--- src/rtl/alu_pkg.sv ---
// Shared definitions for the ALU issue stage: op codes, instruction layout, FSM states.
package alu_pkg;

  localparam logic [3:0] CTR_ADD  = 4'b0000;
  localparam logic [3:0] CTR_SUB  = 4'b0001;
  localparam logic [3:0] CTR_AND  = 4'b1000;
  localparam logic [3:0] CTR_OR   = 4'b1001;
  localparam logic [3:0] CTR_XOR  = 4'b1010;
  localparam logic [3:0] CTR_ILL  = 4'b1011;
  localparam logic [3:0] CTR_SHR  = 4'b1100;
  localparam logic [3:0] CTR_SHL  = 4'b1101;
  localparam logic [3:0] CTR_ROTR = 4'b1110;
  localparam logic [3:0] CTR_ROTL = 4'b1111;

  // imm overlaps sa/sb; it is only meaningful when li is set
  localparam int INSTR_LI = 15;
  localparam int CTR_MSB  = 14;
  localparam int CTR_LSB  = 11;
  localparam int DST_MSB  = 10;
  localparam int DST_LSB  = 9;
  localparam int SA_MSB   = 8;
  localparam int SA_LSB   = 7;
  localparam int SB_MSB   = 6;
  localparam int SB_LSB   = 5;
  localparam int IMM_MSB  = 7;
  localparam int IMM_LSB  = 0;

  typedef enum logic [1:0] {
    ST_IDLE = 2'd0,
    ST_S1   = 2'd1,
    ST_S2   = 2'd2,
    ST_S3   = 2'd3
  } state_t;

endpackage

--- src/rtl/regfile4x8.sv ---
// Small register file: one write port, two operand read ports and a debug read port.
module regfile4x8 #(
  parameter int NREG = 4,
  parameter int W    = 8,
  localparam int AW  = $clog2(NREG)
) (
  input  logic          ck,
  input  logic          rst,
  input  logic          we,
  input  logic [AW-1:0] waddr,
  input  logic [W-1:0]  wdata,
  input  logic [AW-1:0] ra_sel,
  output logic [W-1:0]  ra_data,
  input  logic [AW-1:0] rb_sel,
  output logic [W-1:0]  rb_data,
  input  logic [AW-1:0] dbg_sel,
  output logic [W-1:0]  dbg_data
);

  logic [W-1:0] mem_reg [NREG];

  generate
    for (genvar gi = 0; gi < NREG; gi++) begin : g_row
      always_ff @(posedge ck) begin
        if (rst)
          mem_reg[gi] <= '0;
        else if (we && waddr == AW'(gi))
          mem_reg[gi] <= wdata;
      end
    end
  endgenerate

  // Reads are combinational so an op accepted right after a write sees the new value
  assign ra_data  = mem_reg[ra_sel];
  assign rb_data  = mem_reg[rb_sel];
  assign dbg_data = mem_reg[dbg_sel];

endmodule

--- src/rtl/alu_sequencer.sv ---
// Serializing issue stage for the two-register-latency accumulator ALU.
module alu_sequencer
  import alu_pkg::*;
#(
  parameter int NREG = 4,
  parameter int W    = 8
) (
  input  logic         ck,
  input  logic         rst,
  input  logic         in_valid,
  output logic         in_ready,
  input  logic [15:0]  in_instr,
  output logic [W-1:0] alu_a,
  output logic [W-1:0] alu_b,
  output logic [3:0]   alu_ctr,
  input  logic [W-1:0] alu_o,
  output logic         wb_valid,
  output logic [1:0]   wb_dst,
  output logic [W-1:0] wb_data,
  input  logic [1:0]   rd_sel,
  output logic [W-1:0] rd_data,
  output logic         err
);

  state_t state_reg, state_next;
  logic [1:0]   dst_reg;
  logic         accept;
  logic         f_li;
  logic [3:0]   f_ctr;
  logic [1:0]   f_dst, f_sa, f_sb;
  logic [W-1:0] f_imm;
  logic [W-1:0] opa_data, opb_data;
  logic         rf_we;
  logic [1:0]   rf_waddr;
  logic [W-1:0] rf_wdata;
  logic         issue, set_err;

  assign f_li   = in_instr[INSTR_LI];
  assign f_ctr  = in_instr[CTR_MSB:CTR_LSB];
  assign f_dst  = in_instr[DST_MSB:DST_LSB];
  assign f_sa   = in_instr[SA_MSB:SA_LSB];
  assign f_sb   = in_instr[SB_MSB:SB_LSB];
  assign f_imm  = in_instr[IMM_MSB:IMM_LSB];
  assign accept = in_valid && in_ready;

  regfile4x8 #(.NREG(NREG), .W(W)) u_rf (
    .ck       (ck),
    .rst      (rst),
    .we       (rf_we),
    .waddr    (rf_waddr),
    .wdata    (rf_wdata),
    .ra_sel   (f_sa),
    .ra_data  (opa_data),
    .rb_sel   (f_sb),
    .rb_data  (opb_data),
    .dbg_sel  (rd_sel),
    .dbg_data (rd_data)
  );

  always_comb begin
    state_next = state_reg;
    rf_we      = 1'b0;
    rf_waddr   = f_dst;
    rf_wdata   = f_imm;
    issue      = 1'b0;
    set_err    = 1'b0;
    unique case (state_reg)
      ST_IDLE: begin
        if (accept) begin
          if (f_li)
            rf_we = 1'b1;
          else if (f_ctr == CTR_ILL)
            set_err = 1'b1;
          else begin
            issue      = 1'b1;
            state_next = ST_S1;
          end
        end
      end
      ST_S1: state_next = ST_S2;
      ST_S2: state_next = ST_S3;
      // alu_o now reflects the operands issued three edges ago
      ST_S3: begin
        rf_we      = 1'b1;
        rf_waddr   = dst_reg;
        rf_wdata   = alu_o;
        state_next = ST_IDLE;
      end
      default: state_next = ST_IDLE;
    endcase
  end

  always_ff @(posedge ck) begin
    if (rst) begin
      state_reg <= ST_IDLE;
      in_ready  <= 1'b1;
      dst_reg   <= '0;
      alu_a     <= '0;
      alu_b     <= '0;
      alu_ctr   <= '0;
      wb_valid  <= 1'b0;
      wb_dst    <= '0;
      wb_data   <= '0;
      err       <= 1'b0;
    end else begin
      state_reg <= state_next;
      in_ready  <= (state_next == ST_IDLE);
      wb_valid  <= rf_we;
      if (rf_we) begin
        wb_dst  <= rf_waddr;
        wb_data <= rf_wdata;
      end
      if (issue) begin
        alu_a   <= opa_data;
        alu_b   <= opb_data;
        alu_ctr <= f_ctr;
        dst_reg <= f_dst;
      end
      if (set_err)
        err <= 1'b1;
    end
  end

endmodule

--- config.mk ---
export PLATFORM = ihp-sg13g2
export DESIGN_NAME = alu_sequencer
export DESIGN_NICKNAME = d
export VERILOG_FILES = /design/src/rtl/alu_pkg.sv /design/src/rtl/regfile4x8.sv /design/src/rtl/alu_sequencer.sv
export SDC_FILE = /design/constraint.sdc
export NUM_CORES = 1
export LEC_CHECK = 0
export ABC_AREA = 1
export BUFFER_PORTS_ARGS = -buffer_cell sg13g2_buf_2
export CAP_MARGIN = 20
export CORE_ASPECT_RATIO = 1.4
export CORE_MARGIN = 20
export CORE_UTILIZATION = 35
export DETAILED_ROUTE_END_ITERATION = 10
export PLACE_DENSITY = 0.55
export SYNTH_ARGS = -nofsm -noshare
export SYNTH_HDL_FRONTEND = slang
export SYNTH_SLANG_ARGS = --single-unit
--- constraint.sdc ---
create_clock -name ck -period 1 [get_ports ck]
set_input_delay 0.15 -clock ck [delete_from_list [all_inputs] [get_ports ck]]
set_output_delay 0.15 -clock ck [all_outputs]
set_load 0.05 [all_outputs]
Yosys cells after proc, flatten, opt, wreduce, memory -nomap -nowiden. Memories as Yosys holds them, arrays and structs flattened. A register that Yosys moved wholly into a read port is not among the register bits. Index checks and enable logic that the tools add are counted.

Output and inout bits: 41. Memories: 1. RAM bits: 32. Logic and storage cells: 63. Register bits: 21. Bits of input ports: 29.

Bitwise logic cells: 4. Reductions and logical operators: 8. Muxes and demuxes: 35. Equality and inequality tests: 7.

Memories: u_rf.mem_reg (words 4, bits a word 8, rd ports 3, clocked after memory_dff 2, write ports 4, RTL line regfile4x8.sv:20) `logic [W-1:0] mem_reg [NREG];`.

Operator list (count): $mux W8 (5); $mux W1 (24); $eq A2 B2 Y1 const B (4); $mux W2 (4); $pmux W2 S4 (1); $logic_not A2 Y1 (3); $logic_and A1 B1 Y1 (5); $eq A2 B1 Y1 const B (2); $eq A4 B4 Y1 const B (1); $or A1 B1 Y1 (4); $pmux W1 S2 (1).

Depth between registers and ports, before layout. Gate-level depths: netlist of the first run.

Word-level depth: 8. Depth in mapped cells: 9. Mapped depth without buffers: 8.

Modules after synthesis. From an unflattened synthesis of the first run, not the netlist that was laid out.

Cells, all modules: 556. Area total of the unflattened synthesis: 7398.2 µm².

By module, submodules not included: regfile4x8 (area each 3832.9 µm², cells an instance 290, times used 1, seq. area each 1567.6 µm²); alu_sequencer (area each 3565.3 µm², cells an instance 266, times used 1, seq. area each 1812.6 µm²).

Worst setup path before layout of the first run. OpenSTA, ideal clock, no wires.

Path type: reg2reg. Start: register in_ready. End: memory u_rf.mem_reg[2][5]. Cell stages (with the launch flop): 10. Period minus slack after synthesis: 1.100 ns. Library setup time: 0.117 ns. Path buffers: 1. Path slack: -0.100 ns. Arrival: 0.983 ns. Required time: 0.883 ns. Cells stage by stage: dfrbpq_1 > nand2_2 > inv_1 > nand3_1 > nand2_2 > nand4_1 > buf_4 > inv_4 > nand2_1 > nand2_1.

RTL lines: start, declared (RTL line alu_sequencer.sv:11) `output logic in_ready,`; start signal, assigned (RTL line alu_sequencer.sv:107) `in_ready <= (state_next == ST_IDLE);`; end, declared (RTL line regfile4x8.sv:20).

==> results.yml, run 1 <==
critical_path:
  critical_path.max_stage_delay_ps: 190
  r2r_slack_ps: -190
  cp-end-kind: "flip-flop"
  cp-start-kind: "flip-flop"
  crit_top_cell: "buf_1"
  cp_top_family: "buffers and inverters"
  cp_slowest_cell: "dfrbpq_2"
  worstPathCellList: "nand2_2 > buf_8 > o21ai_1 > buf_1 > nand4_1 > buf_2 > buf_1 > nand3_1 > nand2_1"
  crit_required_ps: 1180
  critical_path_arrival_ps: 1380
  crit_type: "reg2reg"
  crit_buf_inv: 4
  critical_path_peak_fanout: 8
synthesis:
  yosys_warnings: 1
  synth_most_common_cell: "nand2_1"
  synth_top_area_frac: 0.490
  syn-cell-area_um2: 6890
  synth_area_leader_cell: "dfrbpq_1"
  syn_inst: 488
  synth_seq_cells: 69
  syn_avg_cell_area_um2: 14.1
  synth_ff_type: "dfrbpq_1"
  synthTopCellsByArea: "dfrbpq_1 (49%), nand2_1 (13%), a21oi_1 (7.8%)"
  synth_cell_types: 24
  synthTopCellsByCount: "nand2_1 (124), dfrbpq_1 (69), a21oi_1 (59), inv_1 (47)"
  ys_seq_area_frac: 0.490
timing:
  tightest_slew_ps: 243
  drv_fanout: 1
  fmaxAchievable_ghz: 0.839
  grt_setup_unrepaired: "true"
  period_share: 1.19
  relSlewSlack: 0.903
  postLayoutSetupSlackWorst_ps: -193
  period_needed_ps: 1190
  clock_skew_ps: 9.53
  finalSetupViolCount: 60
  slew_viol_final: 0
  hold_viol_final: 0
clock_tree:
  clk_latency_ps: 300
  htree_num_levels: 4
  tritoncts: "built"
  cts_root_buffer: "buf_8"
  cts_buffer_depth: 2
  cts_sinks: 69
  holdBufCountCts: 0
  cts_buffers: 17
  cts.clk_slew.worst_paths_ps: 30
floorplanning:
  dieArea_um2: 32700
  rows: 43
  initial_core_util: 0.359
  die_w_um: 159
  num_tap_cells: 0
  dieHeight_um: 206
  ios: 70
  core_um2: 19200
worst_hold_path:
  hold_path_class: "in2reg"
pwr:
  power_density_nw_per_um2: 822
  leakagePower_nw: 628
  power.ir.vdd_worst_v: 0.0162
final_layout:
  diodes: 0
  largest_reg_flops: 32
  drive_gt1_frac: 0.355
  synthToLayoutAreaGrowth_pct: 49.7
  final_cells: 724
  final_nets: 744
  nFillCells: 1108
placement:
  io_buffers: 69
  hpwl_um: 12900
  gp_congestion: 0.550
  dpl.cell_count: 663
  pre_cts_ws_ps: -143
global_routing:
  grt_pass1_wl_um: 26100
  grt_use_total: 0.0712
  grt_pass1_vias: 3917
  antenna_found_initial: 0
  grt_max_degree: 17
  grt_overflow: 0
drt:
  routed_wl_um: 17100
  vias: 3905
  dr.pass1.iters: 4
  viasPerCell: 5.39
  ant_nets: 0
  drcViolationCount: 0
  wire_per_inst_um: 23.6
  drtIter0Drc: 217
outcome:
  violations: "max-fanout violations, negative setup slack"
  outcome: "finished, violations left"
job:
  maxCapViolCount: 0
-- power breakdown --
group	switching [W]	total, W	internal [W]
clock network	0.00103	0.00345	0.00242
logic	0.000618	0.00106	0.000440
registers	0.0000499	0.00397	0.00392
-- worst register-to-register path, delay by kind of cell, from the launching register on --
family,cells,stage delay (ps)
AOI/OAI and AO/OA,1,140
buffers and inverters,4,440
and+or+nand+nor,4,320
DFF,1,190
-- cells by family after synthesis --
family                    count (synthesis)  synth area share
and+or+nand+nor                         207             0.235
other                                     1           0.00105
buffers and inverters                    83            0.0892
xor gates and xnor gates                  1           0.00211
muxes                                     6            0.0158
DFF                                      69             0.490
AOI/OAI and AO/OA                       121             0.167
-- metal layers --
layer | track usage | routed length [um] | up-vias
Metal5 | 0 | 0 | -
Metal4 | 0 | 381 | 0
Metal3 | 0.102 | 6930 | 69
Metal1 | - | - | 2060
Metal2 | 0.195 | 9780 | 1776
-- cell type report --
type,instances,area [um^2],share of cell area
sequential,69,3440,0.333
multi-input combinational,335,3230,0.313
timing repair buffer,170,2000,0.193
clock buffer,17,749,0.0726
tie,69,501,0.0485
inverter,53,345,0.0334
clock inverter,11,59.9,0.00580
-- placed cells by master (no fill, tap or decap), drive strengths merged --
master  instances
buf           187
nand2         128
tiehi          69
dfrbpq         69
inv            64
a21oi          60
o21ai          36
nor2           36
nand3          34
a22oi          24
mux2            6
nand4           5
nand2b          3
nor4            1
xnor2           1
a21o            1
-- final timing paths --
path | startpoint | endpoint | cells after the start
hold reg to reg | alu_ctr[1] | alu_ctr[1] | 2
setup reg to reg | state_reg[0] | u_rf.mem_reg[2][6] | 9
setup / recovery | state_reg[0] | u_rf.mem_reg[2][6] | 9
hold / removal | in_instr[12] | alu_ctr[1] | 3
-- repair_timing --
action                     CTS  global route
setup buffers               24            14
resized for setup          121            42
pin swaps                   44            17
setup endpoints to repair   67            74
-- stage by stage --
stage | area [um^2] | setup TNS (ps) | power, W | hold WS [ps] | util
3_3_place_gp | 8470 | -2420 | 0.00481 | 277 | 0.441
5_1_grt | 10300 | -10620 | 0.00875 | 42.6 | 0.538
4_1_cts | 10100 | -4840 | 0.00850 | 58.5 | 0.524
2_1_floorplan | 7410 | -359 | 0.00448 | 238 | -
3_5_place_dp | 8470 | -3590 | 0.00482 | 280 | 0.441
6_report | 10300 | -6280 | 0.00848 | 68.9 | 0.538
Power figures use the tool's default switching activity.
==> inputs of run 2 (changes only) <==
Settings changed: SETUP_SLACK_MARGIN set to 0.2.
==> results.yml, run 2 (same netlist as run 1, synthesis figures left out) <==
outcome:
  outcome: "finished, violations left"
  violations: "max-fanout violations, negative setup slack"
clock_tree:
  cts_sinks: 69
  cts_root_buffer: "buf_8"
  cts_buffers: 17
  cts.clk_slew.worst_paths_ps: 30
  tritoncts: "built"
  htree_num_levels: 4
  cts_buffer_depth: 2
  clk_latency_ps: 300
final_layout:
  synthToLayoutAreaGrowth_pct: 59.6
  final_common_cell: "nand2_1"
  diodes: 0
  multiInputGateArea_um2: 3250
  regArea_um2: 3480
  finish.utilization: 0.573
  drive_gt1_frac: 0.385
  final_nets: 776
  fin_area_um2: 11000
  final_cell_mix: "nand2_1 (88), buf_1 (87), tiehi (69)"
  nFillCells: 1087
  largest_reg_flops: 32
drt:
  dr_wl_metal4_um: 380
  wl_metal2_um: 9060
  drcViolationCount: 0
  viasPerCell: 5.20
  drtIter0Drc: 171
  ant_nets: 0
  vias: 3929
  wl_metal3_um: 7070
  wire_per_inst_um: 21.8
  dr.pass1.iters: 4
  routed_wl_um: 16500
placement:
  gp_congestion: 0.527
  hpwl_um: 12300
  io_buffers: 69
  pre_cts_ws_ps: -102
  dpl-instance-area_um2: 8550
timing:
  finalSetupViolCount: 68
  clock_skew_ps: 9.20
  hold_viol_final: 0
  slew_viol_final: 0
  worst_hold_slack_ps: 66.7
  period_needed_ps: 1130
  tightest_slew_ps: 249
  drv_fanout: 1
  fmaxAchievable_ghz: 0.888
  relSlewSlack: 0.901
  timing.setup.tns_ps: -4570
  period_share: 1.13
  grt_setup_unrepaired: "true"
  postLayoutSetupSlackWorst_ps: -126
global_routing:
  grt_pass1_vias: 3924
  grt_pass1_wl_um: 24900
  antenna_found_initial: 0
  grt_use_total: 0.0676
  grt_overflow: 0
  grt_max_degree: 17
pwr:
  leakagePower_nw: 599
  power.ir.vdd_worst_v: 0.0389
  power_density_nw_per_um2: 782
job:
  maxCapViolCount: 0
floorplanning:
  ios: 70
  num_tap_cells: 0
  dieHeight_um: 206
  dieArea_um2: 32700
  rows: 43
  initial_core_util: 0.359
  core_um2: 19200
  die_w_um: 159
critical_path:
  crit_type: "reg2reg"
  critical_path.max_stage_delay_ps: 190
  cp-end-kind: "flip-flop"
  crit_required_ps: 1180
  cp-start-kind: "flip-flop"
  critical_path_arrival_ps: 1300
  worstPathCellList: "buf_8 > nor4_2 > nand2_2 > buf_2 > buf_8 > buf_16 > nor2_2 > a21oi_2 > nor2_2"
  critical_path_peak_fanout: 5
  cp_slowest_cell: "dfrbpq_2"
  ff2ff_path_depth: 9
worst_hold_path:
  hold_path_class: "in2reg"
  worstHoldPathCells: 3
-- run 2: final timing paths --
check	to	slack (ps)	from
hold / removal	alu_ctr[0]	70	in_instr[11]
hold reg to reg	alu_b[2]	300	alu_b[2]
setup reg to reg	alu_a[6]	-130	state_reg[1]
setup / recovery	alu_a[6]	-130	state_reg[1]
-- run 2: power by group --
part	internal, W	switching, W
registers	0.00394	0.0000619
logic	0.000555	0.000619
clock network	0.00242	0.00100
total	0.00691	0.00168
-- run 2: metrics by stage --
step	power, W	instances
4_1_cts	0.00842	728
5_1_grt	0.00890	756
3_5_place_dp	0.00482	662
6_report	0.00860	756
3_3_place_gp	0.00481	662
2_1_floorplan	0.00453	556
-- run 2: critical path: cells and delay by family, from the launching register on --
| kind | cells | cell delay (ps) |
|---|---|---|
| AND/OR/NAND/NOR | 4 | 420 |
| buffers and inverters | 4 | 340 |
| flip-flops | 1 | 190 |
| AO/OA/AOI/OAI | 1 | 40 |
-- run 2: final cells by class --
cell class | instances | area share
multi-input cells | 335 | 0.296
inverters | 53 | 0.0327
clock inverters | 11 | 0.00544
clock buffers | 17 | 0.0681
tie cells | 69 | 0.0455
repair buffers | 202 | 0.236
flip-flops and latches | 69 | 0.316
-- run 2: per-layer routing --
metal   global-route usage  up-vias  share of wire
Metal3               0.107       77           0.43
Metal4                   0        0          0.023
Metal1                   -     2122              -
Metal5                   0        -              0
Metal2               0.172     1730           0.55
-- run 2: what timing repair did --
item / 4_1_cts / 5_1_grt
hold buffers: 0 / 0
gates resized for setup: 95 / 127
pin swaps: 26 / 34
setup buffers: 38 / 28
endpoints found under the setup margin: 85 / 106
==> inputs of run 3 (changes only) <==
Settings changed: CORE_UTILIZATION 35 to 40, PLACE_DENSITY 0.55 to 0.62.
==> results.yml, run 3 (same netlist as run 1, synthesis figures left out) <==
drt:
  viasPerCell: 5.26
  wire_per_inst_um: 21.9
  routed_wl_um: 16300
  drtIter0Drc: 198
  ant_nets: 0
  drcViolationCount: 0
  dr.pass1.iters: 4
  vias: 3906
placement:
  dpl.cell_count: 665
  gp_congestion: 0.513
  hpwl_um: 12200
  dpl-instance-area_um2: 8600
  io_buffers: 69
timing:
  grt_setup_unrepaired: "true"
  finalSetupViolCount: 58
  slew_viol_final: 0
  tightest_slew_ps: 190
  worst_hold_slack_ps: 96.9
  clock_skew_ps: 6.04
  hold_viol_final: 0
  period_needed_ps: 1210
  fmaxAchievable_ghz: 0.825
  period_share: 1.21
  drv_fanout: 1
  relSlewSlack: 0.924
  postLayoutSetupSlackWorst_ps: -212
pwr:
  power_density_nw_per_um2: 790
  p_seq_frac: 0.466
  pwr-share-comb: 0.132
  p_sw_frac: 0.198
  netSwitchingPower_w: 0.00169
  clock_power_share: 0.402
  power_w: 0.00855
  power.ir.vdd_worst_v: 0.0252
  p_int_w: 0.00686
  leakagePower_nw: 460
floorplanning:
  num_tap_cells: 0
  rows: 40
  initial_core_util: 0.413
  dieHeight_um: 195
  dieArea_um2: 29500
  ios: 70
  die_w_um: 151
  core_um2: 16700
clock_tree:
  cts.clk_slew.worst_paths_ps: 30
  cts_root_buffer: "buf_8"
  cts_buffers: 17
  cts_sinks: 69
  clk_latency_ps: 290
  htree_num_levels: 4
  cts_buffer_depth: 2
  tritoncts: "built"
final_layout:
  final_nets: 763
  nFillCells: 847
  fin_area_um2: 10800
  diodes: 0
  final_cells: 743
  synthToLayoutAreaGrowth_pct: 57.0
  drive_gt1_frac: 0.373
  final_common_cell: "nand2_1"
  largest_reg_flops: 32
  final_cell_mix: "nand2_1 (92), buf_1 (75), tiehi (69)"
critical_path:
  critical_path_peak_fanout: 4
  cp-start-kind: "flip-flop"
  critical_path_arrival_ps: 1380
  crit_required_ps: 1170
  crit_type: "reg2reg"
  cp-end-kind: "flip-flop"
global_routing:
  grt_pass1_wl_um: 25000
  use_metal2: 0.193
  grt_max_degree: 17
  grt_pass1_vias: 3871
  top_usage_layer: "Metal2"
  grt_overflow: 0
  antenna_found_initial: 0
  metal4_usage: 0.00196
  grtUsagemetal3: 0.115
  grt_use_total: 0.0758
outcome:
  violations: "max-fanout violations, negative setup slack"
  outcome: "finished, violations left"
worst_hold_path:
  hold_path_class: "in2reg"
job:
  maxCapViolCount: 0
==> run 3: worst paths after layout <==
kind	slack (ps)	to	depth (start not counted)	start
worst min-delay path	100	alu_ctr[0]	3	in_instr[11]
worst max-delay path	-210	wb_dst[1]	10	state_reg[0]
worst max register to register	-210	wb_dst[1]	10	state_reg[0]
worst min register to register	300	alu_ctr[0]	2	alu_ctr[0]
==> run 3: metrics by stage <==
| stage | utilization | setup slack, ps | TNS [ps] |
|---|---|---|---|
| floorplan | - | -15.8 | -436 |
| global placement | 0.515 | -63.6 | -1870 |
| detailed placement | 0.515 | -94.7 | -2970 |
| CTS | 0.602 | -101 | -3780 |
| global route | 0.648 | -263 | -9800 |
| finish | 0.648 | -212 | -4840 |
==> run 3: area by class of cell <==
cell class / instances / area [um^2] / share of cell area
Timing Repair Buffer: 189 / 2430 / 0.225
Clock buffer: 17 / 749 / 0.0692
Clock inverter: 11 / 59.9 / 0.00553
Sequential cell: 69 / 3460 / 0.320
Tie cell: 69 / 501 / 0.0463
Multi-Input combinational cell: 335 / 3270 / 0.302
Inverter: 53 / 354 / 0.0327
==> run 3: power by group through the flow <==
stage	registers [W]	clock network (W)	logic (W)
3_3_place_gp	0.00399	0	0.000815
5_1_grt	0.00399	0.00361	0.00122
4_1_cts	0.00397	0.00350	0.000929
2_1_floorplan	0.00411	0	0.000424
6_report	0.00398	0.00344	0.00113
3_5_place_dp	0.00399	0	0.000827
==> run 3: repair_timing <==
item,CTS,global route
gates resized for setup,87,113
hold endpoints to repair,0,0
hold buffers,0,0
pin swaps,21,20
cloned,0,0
setup buffers,35,15
setup endpoints to repair,89,106
==> run 3: per-layer routing <==
layer	vias to the layer above	routed length [um]
Metal5	-	0
Metal4	0	621
Metal3	98	6580
Metal2	1700	9100
Metal1	2108	-
==> run 3: critical path, cell delays in order (launching register included) <==
cell and delay, ps:
dfrbpq_2 200, nand2_2 70, buf_2 100, o21ai_1 170
buf_1 130, buf_1 80, buf_1 70, buf_1 70
buf_1 70, buf_1 70, a21oi_2 50
